===== src/rtl/datapath_ctrl_fsm.sv =====
`default_nettype none
// ============================================================================
// Module   : datapath_ctrl_fsm
// Purpose  : Multi-cycle control unit for the 16-bit register / ALU /
//            tri-state bus datapath. It accepts one instruction per
//            valid/ready handshake, then steps through IDLE -> T1 [-> T2 -> T3]
//            driving one-hot register-load and bus-driver enables.
// Revision : 1.0 - initial release
// ----------------------------------------------------------------------------
// Ports
//   clk                in   1     rising-edge clock
//   rst_n              in   1     asynchronous active-low reset
//   halt               in   1     (CTRL_HALT_EN only) freeze the current step
//   instr_valid        in   1     instruction presented
//   instr_ready        out  1     controller can accept (IDLE)
//   instr              in   9     {op[8:6], rx[5:3], ry[2:0]}
//   imm                in   16    immediate, sampled with instr
//   r_en_OH            out  EN_W  one-hot register load enables
//   tri_controller_OH  out  EN_W  one-hot bus driver enables
//   code               out  23    [22:20] ALU op, [19:16] zero, [15:0] imm
//   address            out  6     {rx, ry} of the instruction in progress
//   done               out  1     pulse in the final step
// Optional feature
//   CTRL_HALT_EN : adds the halt input. While halt is high the step is
//                  frozen and every output except address is forced low.
// ============================================================================
module datapath_ctrl_fsm #(
    parameter int NUM_GPR = 8,
    parameter int EN_W    = 20,
    parameter int G_IDX   = 9,
    parameter int A_IDX   = 10,
    parameter int IMM_IDX = 11
) (
    input  logic            clk,
    input  logic            rst_n,
`ifdef CTRL_HALT_EN
    input  logic            halt,
`endif
    input  logic            instr_valid,
    output logic            instr_ready,
    input  logic [8:0]      instr,
    input  logic [15:0]     imm,
    output logic [EN_W-1:0] r_en_OH,
    output logic [EN_W-1:0] tri_controller_OH,
    output logic [22:0]     code,
    output logic [5:0]      address,
    output logic            done
);

    typedef enum logic [1:0] {
        S_IDLE = 2'd0,
        S_T1   = 2'd1,
        S_T2   = 2'd2,
        S_T3   = 2'd3
    } state_t;

    localparam logic [2:0] c_OP_MV  = 3'b000;
    localparam logic [2:0] c_OP_MVI = 3'b001;
    localparam logic [2:0] c_OP_ADD = 3'b010;
    localparam logic [2:0] c_OP_XOR = 3'b110;
    localparam logic [2:0] c_OP_NOP = 3'b111;

    // One-hot vector with bit idx set.
    function automatic logic [EN_W-1:0] f_sel(input int idx);
        logic [EN_W-1:0] v;
        v = {{(EN_W-1){1'b0}}, 1'b1} << idx;
        return v;
    endfunction

    // Register fields outside R0..R(NUM_GPR-1) turn the instruction into a NOP.
    function automatic logic f_bad(input logic [8:0] ins);
        return (int'(ins[5:3]) >= NUM_GPR) || (int'(ins[2:0]) >= NUM_GPR);
    endfunction

    function automatic logic f_is_alu(input logic [2:0] op);
        return (op >= c_OP_ADD) && (op <= c_OP_XOR);
    endfunction

    // ------------------------------------------------------------------
    // State and latched instruction
    // ------------------------------------------------------------------
    state_t          state_q, state_d;
    logic [8:0]      instr_q, instr_d;
    logic [15:0]     imm_q,   imm_d;

    // Registered outputs
    logic            ready_q, ready_d;
    logic [EN_W-1:0] r_en_q,  r_en_d;
    logic [EN_W-1:0] tri_q,   tri_d;
    logic [22:0]     code_q,  code_d;
    logic [5:0]      addr_q,  addr_d;
    logic            done_q,  done_d;

    logic            w_stall;
    logic            w_accept;
    logic            w_go_alu;

`ifdef CTRL_HALT_EN
    assign w_stall = halt;
`else
    assign w_stall = 1'b0;
`endif

    // ready_q is the registered instr_ready, so the handshake is judged on
    // exactly what the source sees.
    assign w_accept = instr_valid & ready_q & ~w_stall;
    assign w_go_alu = f_is_alu(instr_q[8:6]) & ~f_bad(instr_q);

    always_comb begin
        state_d = state_q;
        instr_d = instr_q;
        imm_d   = imm_q;
        if (!w_stall) begin
            case (state_q)
                S_IDLE: begin
                    if (w_accept) begin
                        state_d = S_T1;
                        instr_d = instr;
                        imm_d   = imm;
                    end
                end
                S_T1:    state_d = w_go_alu ? S_T2 : S_IDLE;
                S_T2:    state_d = S_T3;
                S_T3:    state_d = S_IDLE;
                default: state_d = S_IDLE;
            endcase
        end
    end

    // ------------------------------------------------------------------
    // Output decode of the upcoming state. Registering the result gives
    // glitch-free Moore outputs aligned with the step they belong to.
    // ------------------------------------------------------------------
    logic [2:0] w_op_d;
    int         w_rx_d;
    int         w_ry_d;

    assign w_op_d = instr_d[8:6];
    assign w_rx_d = int'(instr_d[5:3]);
    assign w_ry_d = int'(instr_d[2:0]);

    always_comb begin
        ready_d = 1'b0;
        r_en_d  = '0;
        tri_d   = '0;
        code_d  = '0;
        addr_d  = '0;
        done_d  = 1'b0;
        case (state_d)
            S_IDLE: ready_d = 1'b1;
            S_T1: begin
                addr_d = instr_d[5:0];
                if (f_bad(instr_d)) begin
                    done_d = 1'b1;
                end else begin
                    case (w_op_d)
                        c_OP_MV: begin
                            tri_d  = f_sel(w_ry_d);
                            r_en_d = f_sel(w_rx_d);
                            done_d = 1'b1;
                        end
                        c_OP_MVI: begin
                            tri_d         = f_sel(IMM_IDX);
                            code_d[15:0]  = imm_d;
                            r_en_d        = f_sel(w_rx_d);
                            done_d        = 1'b1;
                        end
                        c_OP_NOP: done_d = 1'b1;
                        default: begin
                            // ALU step 1: rx -> A
                            tri_d  = f_sel(w_rx_d);
                            r_en_d = f_sel(A_IDX);
                        end
                    endcase
                end
            end
            S_T2: begin
                // ALU step 2: A op ry -> G
                addr_d         = instr_d[5:0];
                tri_d          = f_sel(w_ry_d);
                r_en_d         = f_sel(G_IDX);
                code_d[22:20]  = w_op_d - c_OP_ADD;
            end
            S_T3: begin
                // ALU step 3: G -> rx
                addr_d = instr_d[5:0];
                tri_d  = f_sel(G_IDX);
                r_en_d = f_sel(w_rx_d);
                done_d = 1'b1;
            end
            default: ;
        endcase
    end

    always_ff @(posedge clk or negedge rst_n) begin
        if (!rst_n) begin
            state_q <= S_IDLE;
            instr_q <= '0;
            imm_q   <= '0;
            ready_q <= 1'b0;
            r_en_q  <= '0;
            tri_q   <= '0;
            code_q  <= '0;
            addr_q  <= '0;
            done_q  <= 1'b0;
        end else begin
            state_q <= state_d;
            instr_q <= instr_d;
            imm_q   <= imm_d;
            ready_q <= ready_d;
            r_en_q  <= r_en_d;
            tri_q   <= tri_d;
            code_q  <= code_d;
            addr_q  <= addr_d;
            done_q  <= done_d;
        end
    end

    // address is never masked so the datapath keeps its operand selection
    // stable across a halt.
    assign address = addr_q;

`ifdef CTRL_HALT_EN
    assign instr_ready       = ready_q & ~halt;
    assign r_en_OH           = halt ? '0 : r_en_q;
    assign tri_controller_OH = halt ? '0 : tri_q;
    assign code              = halt ? '0 : code_q;
    assign done              = done_q & ~halt;
`else
    assign instr_ready       = ready_q;
    assign r_en_OH           = r_en_q;
    assign tri_controller_OH = tri_q;
    assign code              = code_q;
    assign done              = done_q;
`endif

endmodule
`default_nettype wire


===== config.mk =====
export PLATFORM = ihp-sg13g2
export DESIGN_NAME = datapath_ctrl_fsm
export DESIGN_NICKNAME = d
export VERILOG_FILES = /design/src/rtl/datapath_ctrl_fsm.sv
export SDC_FILE = /design/constraint.sdc
export NUM_CORES = 1
export LEC_CHECK = 0
export BUFFER_PORTS_ARGS = -buffer_cell sg13g2_buf_2
export CORE_MARGIN = 35
export CORE_UTILIZATION = 23
export CTS_CLUSTER_DIAMETER = 200
export DETAILED_ROUTE_END_ITERATION = 10
export GPL_TIMING_DRIVEN = 0
export MAX_ROUTING_LAYER = Metal4
export PLACE_DENSITY = 0.56
export SLEW_MARGIN = 5
export SYNTH_ARGS = -nofsm -noshare
export SYNTH_HDL_FRONTEND = slang
export SYNTH_SLANG_ARGS = --single-unit

===== constraint.sdc =====
create_clock -name clk -period 1.16 [get_ports clk]
set_input_delay 0.232 -clock clk [delete_from_list [all_inputs] [get_ports clk]]
set_output_delay 0.232 -clock clk [all_outputs]
set_load 0.03 [all_outputs]

==> reports/metrics.yaml, run 1 <==
outcome: "complete, but fails checks"
failed_checks: "fanout limit"
tapCellCount: 0
leakagePower_nw: 798
switching_share_pct: 23.3
antenna_found_initial: 0
critPathLaunchType: "flop"
crit_type: "reg -> reg"
netlist_area_um2: 4430
hold_viol_final: 0
h-tree-depth: 4
wl_metal3_mm: 5.48
wirelength_mm: 11.8
dp_cells: 328
synth_compound_area_share_pct: 6.47
path_clk_slew_ps: 30
drtPass1Iterations: 4
fin_nets: 382
port_buffers: 74
first_global_vias: 2122
fp.dieW_um: 209
maxSlewViolCount: 0
wl_metal2_mm: 6.09
rsz0062_at_grt: "false"
final-instance-count-excl-fill: 358
final_util_pct: 34.1
power_per_cell_area_nw_per_um2: 1270
synth_area_per_cell_um2: 20.4
final_area_um2: 6260
tightest_slew_ps: 244
drt_iter0_drc: 73
area_growth_pct: 41.3
drive_above_1_share_pct: 31.8
dieArea_um2: 43600
fmax_ghz: 0.896
cts_buffers: 17
gp_congestion: 0.673
ys_ff_latch: 58
cts_sinks: 58
overflow: 0
cts_root_buf: "buf_8"
die_height_um: 209
synth_xor_area_share_pct: 0
insertion_delay_ps: 290
seq_power_share_pct: 43.8
insertedDiodeCount: 0
synth_commonest_cells: "58 x dfrbpq_1, 26 x and2_1, 25 x buf_1, 11 x nand2_1, 10 x mux2_1"
drc: 0
p_switching_w: 0.00186
max_slew_margin_pct: 90.3
path_max_fanout: 8
start_util_pct: 24.2
comb_power_share_pct: 20.8
setup_viol: 0
num_vias: 1915
dr_wl_metal4_um: 207
rows: 35
via_per_inst: 5.35
fill_cells: 1189
netlist_instances: 217
design.core.area_um2: 18400
ys_seq_area_share_pct: 64.1
synth_area_leaders: "dfrbpq_1 64%, and2_1 5.3%, buf_1 4.1%, mux2_1 4.1%, a21o_1 2.3%"
drtAntennaViolNets: 0
finalPower_w: 0.00797
ios: 99
finalSetupTns_ps: 0
track_usage_pct: 5.07
placed_area_um2: 5370
synth-simple-area-share_pct: 17.0
min_period_ps: 1120
yosysMostFrequentCell: "dfrbpq_1"
muxShareOfSynthArea_pct: 4.09
vdd_drop_max_mv: 20.2
cp-end-kind: "flop"
avgRoutedWirePerCell_um: 32.9
synth.top_cell.area_share_pct: 64.1
crit_required_ps: 1330
fin_crit_sh_pct: 96.2
worstPathArrival_ps: 1290
p_int_w: 0.00611
skew_ps: 8.73
clkPwrFrac_pct: 35.4
min_path_type: "in -> reg"
synth_ff_type: "dfrbpq_1"
yosysTopAreaCell: "dfrbpq_1"
drv_fanout: 1
synth_warnings: 1
dp_hpwl_mm: 9.67
grt_pass1_wl_mm: 16.9
grt_max_degree: 17
timing.max_cap.violations: 0
synth_cell_type_count: 28
cts_tree: "built"
synth_comb_area_leader: "simple AND/OR/NAND/NOR gates"
cts_buffer_depth: 2
## power groups by stage
stage / combinational (W) / sequential, W / clock (W)
floorplan: 0.000797 / 0.00372 / 0
global placement: 0.00152 / 0.00350 / 0
detailed placement: 0.00157 / 0.00350 / 0
CTS: 0.00165 / 0.00349 / 0.00288
global route: 0.00181 / 0.00353 / 0.00297
finish: 0.00166 / 0.00349 / 0.00282
## logic make-up (layout without fill, tap and decap cells)
| family | count (synthesis) | count (layout) |
|---|---|---|
| AND/OR/NAND/NOR | 83 | 83 |
| flip-flops | 58 | 58 |
| buffers and inverters | 39 | 157 |
| AO/OA/AOI/OAI | 26 | 26 |
| multiplexers | 10 | 10 |
| other | 1 | 24 |
## layout make-up
class | instances | area (µm²) | share of cell area (%)
clock inverters | 6 | 32.7 | 0.521
tie cells | 24 | 174 | 2.78
clock buffers | 17 | 749 | 12.0
plain buffers | 30 | 312 | 4.98
flip-flops and latches | 58 | 2850 | 45.5
inverters | 9 | 49.0 | 0.782
repair buffers | 95 | 876 | 14.0
multi-input cells | 119 | 1220 | 19.5
## worst max-delay path, cell delays in order, from the launching register on
cell and delay, ps:
dfrbpq_2 190, and2_2 110, buf_8 70, buf_8 70, nand2_2 60, buf_4 90, buf_2 110, nor4_1 190
a21o_1 110
## metrics by stage
step	setup WS [ps]	hold slack [ps]
6_report	43.6	88.5
3_3_place_gp	-77.3	333
2_1_floorplan	101	310
4_1_cts	2.34	66.2
5_1_grt	3.41	58.7
3_5_place_dp	-287	337
## layer usage
layer	up-vias	track usage, %	share of wire (%)
Metal3	41	6.38	47
Metal1	1012	-	-
Metal4	0	0.0877	1.8
Metal5	-	-	0
Metal2	862	8.40	52
## sequential cells by signal, indices dropped and copies added, names as in the netlist
register,count
done,1
instr_ready,1
code,19
tri_controller_OH,10
instr_q,9
address,6
r_en_OH,10
state_q,2
## repair_timing
action                                 4_1_cts  5_1_grt
setup buffers                                6        1
hold buffers                                 0        0
resized for setup                            7        5
cloned                                       0        0
endpoints found under the hold margin        0        0
setup endpoints to repair                   35       24
pin swaps                                    2        7
## worst paths after layout
| kind | start | to | slack (ps) | cells after the start |
|---|---|---|---|---|
| hold / removal | imm[14] | code[14]$_DFF_PN0_ | 90 | 2 |
| min in group asynchronous | rst_n | instr_q[6]$_DFF_PN0_ | 440 | 3 |
| max in group asynchronous | rst_n | r_en_OH[5]$_DFF_PN0_ | 350 | 4 |
| setup / recovery | instr_ready$_DFF_PN0_ | tri_controller_OH[5]$_DFF_PN0_ | 40 | 8 |
| hold reg to reg | instr_q[8]$_DFF_PN0_ | instr_q[8]$_DFF_PN0_ | 350 | 1 |
| setup reg to reg | instr_ready$_DFF_PN0_ | tri_controller_OH[5]$_DFF_PN0_ | 40 | 8 |
## layout by cell type (no fill, tap or decap), types with 2 or more instances in the layout
cell type	instances
buf_1	37
tielo	24
nand3_1	7
and2_1	26
dfrbpq_2	3
nor2_1	8
inv_1	15
nor2_2	2
nor4_1	7
nand2_1	11
buf_16	17
nor2b_1	5
o21ai_1	9
buf_4	5
nand4_1	6
dfrbpq_1	55
buf_2	78
mux2_1	10
buf_8	5
a221oi_1	3
a21o_1	8
a21oi_1	3
nand2b_1	5
a22oi_1	3
No activity file was read; power rests on OpenSTA's default activity.
==> run 2, diff against run 1 <==
- MAX_ROUTING_LAYER: Metal4 -> not set
==> run 2 against run 1 <==
The flow still finishes with violations (fanout limit). Wire length about the same. Final cell count unchanged. Worst setup slack improved by 1.2 ps. Power about the same. Largest cell class unchanged.
==> reports/metrics.yaml, run 2 (same netlist as run 1, synthesis figures left out) <==
outcome: "complete, but fails checks"
failed_checks: "fanout limit"
crit_required_ps: 1330  # about the same
grt_pass1_wl_mm: 16.9  # unchanged
tightest_slew_ps: 244  # +0.365 ps
holdPathStages: 2  # unchanged
area_growth_pct: 41.3  # unchanged
cts_root_buf: "buf_8"
rr_worst_depth: 8  # unchanged
final_cell_mix: "78 x buf_2, 55 x dfrbpq_1, 37 x buf_1"
final_common_cell: "buf_2"
cts_tree: "built"
insertedDiodeCount: 0  # unchanged
dieArea_um2: 43600  # unchanged
avgRoutedWirePerCell_um: 32.9  # about the same
regToRegEndpoint: "tri_controller_OH[5]$_DFF_PN0_"
drtAntennaViolNets: 0  # unchanged
critPathLaunchType: "flop"
leakagePower_nw: 798  # about the same
path_max_fanout: 8  # unchanged
ff2ff_setup_slack_ps: 40  # about the same
setup_viol: 0  # unchanged
design.core.area_um2: 18400  # unchanged
post-place-ws_ps: -287  # unchanged
wirelength_mm: 11.8  # about the same
worstPathArrival_ps: 1290  # about the same
power_per_cell_area_nw_per_um2: 1270  # about the same
cts_buffer_depth: 2  # unchanged
start_util_pct: 24.2  # unchanged
hold_viol_final: 0  # unchanged
h-tree-depth: 4  # unchanged
first_global_vias: 2097  # -1.2%
drt_iter0_drc: 93  # +27%
cp-end-kind: "flop"
fmax_ghz: 0.897  # +0.11%
rsz0062_at_grt: "false"
hp-start: "imm[14]"
overflow: 0  # unchanged
die_height_um: 209  # unchanged
ctsHoldBuffers: 0  # unchanged
vdd_drop_max_mv: 20.2  # about the same
drtPass1Iterations: 4  # unchanged
min_period_ps: 1120  # -1.22 ps
fin_crit_sh_pct: 96.1  # -0.10 points
ios: 99  # unchanged
dp_hpwl_mm: 9.67  # unchanged
antenna_found_initial: 0  # unchanged
skew_ps: 7.66  # -1.06 ps
path_clk_slew_ps: 30  # about the same
drc: 0  # unchanged
maxSlewViolCount: 0  # unchanged
r2r_start: "instr_ready$_DFF_PN0_"
fp.dieW_um: 209  # unchanged
min_path_type: "in -> reg"
max_slew_margin_pct: 90.3  # about the same
largest_reg_flops: 19  # unchanged
fin_nets: 382  # unchanged
tapCellCount: 0  # unchanged
rows: 35  # unchanged
fill_cells: 1189  # unchanged
port_buffers: 74  # unchanged
finalPower_w: 0.00797  # about the same
cts_sinks: 58  # unchanged
hold-path-endpoint: "code[14]$_DFF_PN0_"
drive_above_1_share_pct: 31.8  # unchanged
grt_max_degree: 17  # unchanged
gp_congestion: 0.539  # -20%
drv_fanout: 1  # unchanged
track_usage_pct: 3.67  # -1.4 points
insertion_delay_ps: 290  # about the same
via_per_inst: 5.30  # -0.89%
timing.max_cap.violations: 0  # unchanged
fin_ws_ps: 44.8  # +1.22 ps
num_vias: 1898  # -0.89%
cts_buffers: 17  # unchanged
crit_type: "reg -> reg"
run 2: area by class of cell:
class,count,area [µm²],share of cell area (%)
Inverter,9,49.0,0.782
Clock inverter,6,32.7,0.521
Clock buffer,17,749,12.0
Tie cell,24,174,2.78
Buffer,30,312,4.98
Sequential cell,58,2850,45.5
Multi-Input combinational cell,119,1220,19.5
Timing Repair Buffer,95,876,14.0
run 2: what timing repair did:
action | in CTS | in global routing
pin swaps | 2 | 6
endpoints found under the hold margin | 0 | 0
setup endpoints to repair | 35 | 24
setup buffers | 6 | 1
resized for setup | 7 | 5
run 2: critical path: stages (launching register included):
cell and delay, ps:
dfrbpq_2 190, and2_2 110, buf_8 70, buf_8 70, nand2_2 60, buf_4 90, buf_2 110, nor4_1 190
a21o_1 110
run 2: per-stage QoR:
| step | utilization [%] | cells | hold WS (ps) | TNS, ps | cell area, µm² |
|---|---|---|---|---|---|
| after floorplan | - | 240 | 310 | 0 | 4600 |
| after global placement | 28.7 | 314 | 333 | -3060 | 5270 |
| after detailed placement | 29.3 | 328 | 337 | -7640 | 5370 |
| after CTS | 33.9 | 357 | 66.2 | 0 | 6230 |
| after global routing | 34.1 | 358 | 58.1 | 0 | 6260 |
| final | 34.1 | 358 | 90.0 | 0 | 6260 |
run 2: how the worst max path moves through the flow:
stage                                from  cells past startpoint                              to  slack (ps)
finish              instr_ready$_DFF_PN0_                      8  tri_controller_OH[5]$_DFF_PN0_          40
CTS                  state_q[1]$_DFF_PN0_                      7               code[9]$_DFF_PN0_           2
detailed placement            instr_valid                      8               code[9]$_DFF_PN0_        -290
floorplan           instr_ready$_DFF_PN0_                      6              code[10]$_DFF_PN0_         100
global placement              instr_valid                      7               code[8]$_DFF_PN0_         -80
global route         state_q[0]$_DFF_PN0_                      4  tri_controller_OH[0]$_DFF_PN0_         0.9
run 2: power breakdown:
part,switching [W],internal (W)
clock,0.000750,0.00207
sequential,0.000144,0.00335
combinational,0.000962,0.000691
total,0.00186,0.00611
run 2: routing by layer:
metal | vias up | global-route usage (%) | routed length (µm)
Metal1 | 1013 | - | -
Metal2 | 845 | 8.46 | 6070
Metal3 | 40 | 6.35 | 5450
Metal4 | 0 | 0.0780 | 263
Metal5 | - | 0 | 0
==> run 3, diff against run 2 <==
- CELL_PAD_IN_SITES_DETAIL_PLACEMENT: not set -> 1
- CELL_PAD_IN_SITES_GLOBAL_PLACEMENT: not set -> 1
- PLACE_DENSITY: 0.56 -> 0.64
==> run 3 against run 2 <==
The run still ends with fanout limit unresolved. Non-clock buffer count is 10 higher. Wire length rose by 5.3%. Worst setup slack got worse by 19 ps. First-iteration DRC count fell by 43%. Sequential power is essentially flat. Cell area rose by 2.0%. Clock power hardly changed. Via count is 0.84% higher.
==> reports/metrics.yaml, run 3 (same netlist as run 1, synthesis figures left out) <==
cp_slowest_stage_delay_ps: 200  # about the same
r2r_start: "state_q[0]$_DFF_PN0_"
grt_pass1_wl_mm: 17.4  # +2.8%
rows: 35  # unchanged
holdPathStages: 2  # unchanged
cts_buffer_depth: 2  # unchanged
wirelength_mm: 12.4  # +5.3%
start_util_pct: 24.2  # unchanged
path_delay_family: "compound AO/OA/AOI/OAI gates"
tapCellCount: 0  # unchanged
dp_hpwl_mm: 10.1  # +4.9%
outcome: "complete, but fails checks"
overflow: 0  # unchanged
insertedDiodeCount: 0  # unchanged
largest_reg_flops: 19  # unchanged
grt_max_degree: 17  # unchanged
min_period_ps: 1130  # +18.6 ps
max_slew_margin_pct: 90.8  # +0.52 points
cp_common_cell: "o21ai_1"
fp.dieW_um: 209  # unchanged
crit_chain: "or2_2 > buf_2 > o21ai_1 > nand4_1 > o21ai_1"
gp_congestion: 0.529  # -1.8%
crit_path_top_delay_cell: "dfrbpq_2"
register_area_um2: 2850  # unchanged
port_buffers: 74  # unchanged
avgRoutedWirePerCell_um: 33.7  # +2.5%
drtAntennaViolNets: 0  # unchanged
dieArea_um2: 43600  # unchanged
placed_area_um2: 5370  # unchanged
num_vias: 1914  # +0.84%
h-tree-depth: 4  # unchanged
first_global_vias: 2131  # +1.6%
cts_tree: "built"
fill_cells: 1277  # +7.4%
fin_ws_ps: 26.3  # -18.6 ps
path_clk_slew_ps: 30  # about the same
drc: 0  # unchanged
drive_above_1_share_pct: 32.6  # +0.77 points
antenna_found_initial: 0  # unchanged
cp-end-kind: "flop"
rsz0062_at_grt: "true"
crit_start: "state_q[0]$_DFF_PN0_"
leakagePower_nw: 768  # -3.8%
insertion_delay_ps: 290  # about the same
final_common_cell: "buf_2"
crit_type: "reg -> reg"
vdd_drop_max_mv: 22.2  # +10%
track_usage_pct: 3.77  # +0.097 points
die_height_um: 209  # unchanged
fin_crit_sh_pct: 97.7  # +1.6 points
path_max_fanout: 5  # -3
crit_required_ps: 1300  # -30 ps
area_growth_pct: 44.1
cts_buffers: 17  # unchanged
tightest_slew_ps: 231  # -12.9 ps
drv_fanout: 1  # unchanged
rr_worst_depth: 5  # -3
fmax_ghz: 0.882  # -1.6%
cts_sinks: 58  # unchanged
design.core.area_um2: 18400  # unchanged
ctsHoldBuffers: 0  # unchanged
drtPass1Iterations: 4  # unchanged
final_cell_mix: "79 x buf_2, 55 x dfrbpq_1, 46 x buf_1"
ios: 99  # unchanged
min_path_type: "in -> reg"
post-place-ws_ps: -305  # -18.2 ps
worstPathArrival_ps: 1270  # -20 ps
cts_root_buf: "buf_8"
via_per_inst: 5.20  # -1.9%
final_area_um2: 6390  # +2.0%
critPathLaunchType: "flop"
crit_buf_inv: 1  # -3
power_per_cell_area_nw_per_um2: 1270  # -0.53%
hold_viol_final: 0  # unchanged
timing.max_cap.violations: 0  # unchanged
hp-start: "imm[2]"
maxSlewViolCount: 0  # unchanged
finalSetupTns_ps: 0  # unchanged
worstSetupPathDepth: 5  # -3
drt_iter0_drc: 53  # -43%
failed_checks: "fanout limit"
multi_input_area_um2: 1260  # +3.3%
fin_nets: 392  # +2.6%
skew_ps: 5.53  # -2.13 ps
setup_viol: 0  # unchanged
==> run 3: stage by stage <==
stage | hold slack, ps | total power (W) | util [%] | cells
floorplan | 310 | 0.00452 | - | 240
global placement | 332 | 0.00503 | 28.7 | 314
detailed placement | 337 | 0.00509 | 29.3 | 328
CTS | 69.0 | 0.00806 | 34.3 | 358
global route | 52.1 | 0.00841 | 34.8 | 368
finish | 91.7 | 0.00808 | 34.8 | 368
==> run 3: worst paths after layout <==
kind / slack, ps / end
setup / recovery: 30 / tri_controller_OH[4]$_DFF_PN0_
hold / removal: 90 / code[2]$_DFF_PN0_
setup reg to reg: 30 / tri_controller_OH[4]$_DFF_PN0_
hold reg to reg: 340 / instr_q[6]$_DFF_PN0_
max in group asynchronous: 210 / state_q[0]$_DFF_PN0_
min in group asynchronous: 420 / r_en_OH[7]$_DFF_PN0_
==> run 3: layer usage <==
layer   wire length, µm  vias to the layer above  global-route usage [%]
Metal5                0                        -                       0
Metal4              155                        0                       0
Metal3             5720                       27                    6.54
Metal2             6530                      857                    8.74
Metal1                -                     1030                       -
==> run 3: layout make-up <==
class                           count  area share [%]
Buffer                             30            4.91
Clock buffer                       17            11.7
Clock inverter                      6           0.511
Inverter                            9           0.767
Multi-Input combinational cell    119            19.8
Sequential cell                    58            44.6
Tie cell                           24            2.73
Timing Repair Buffer              105            15.0
==> run 3: where the power goes <==
part	total [W]	internal, W	switching (W)
Sequential	0.00349	0.00335	0.000143
Clock	0.00283	0.00207	0.000761
Combinational	0.00176	0.000746	0.00101
==> run 3: repair_timing <==
action                                  CTS  global route
endpoints found under the hold margin     0             0
setup buffers                             7            10
endpoints found under the setup margin   34            16
pin swaps                                 8             9
gates resized for setup                  15             5
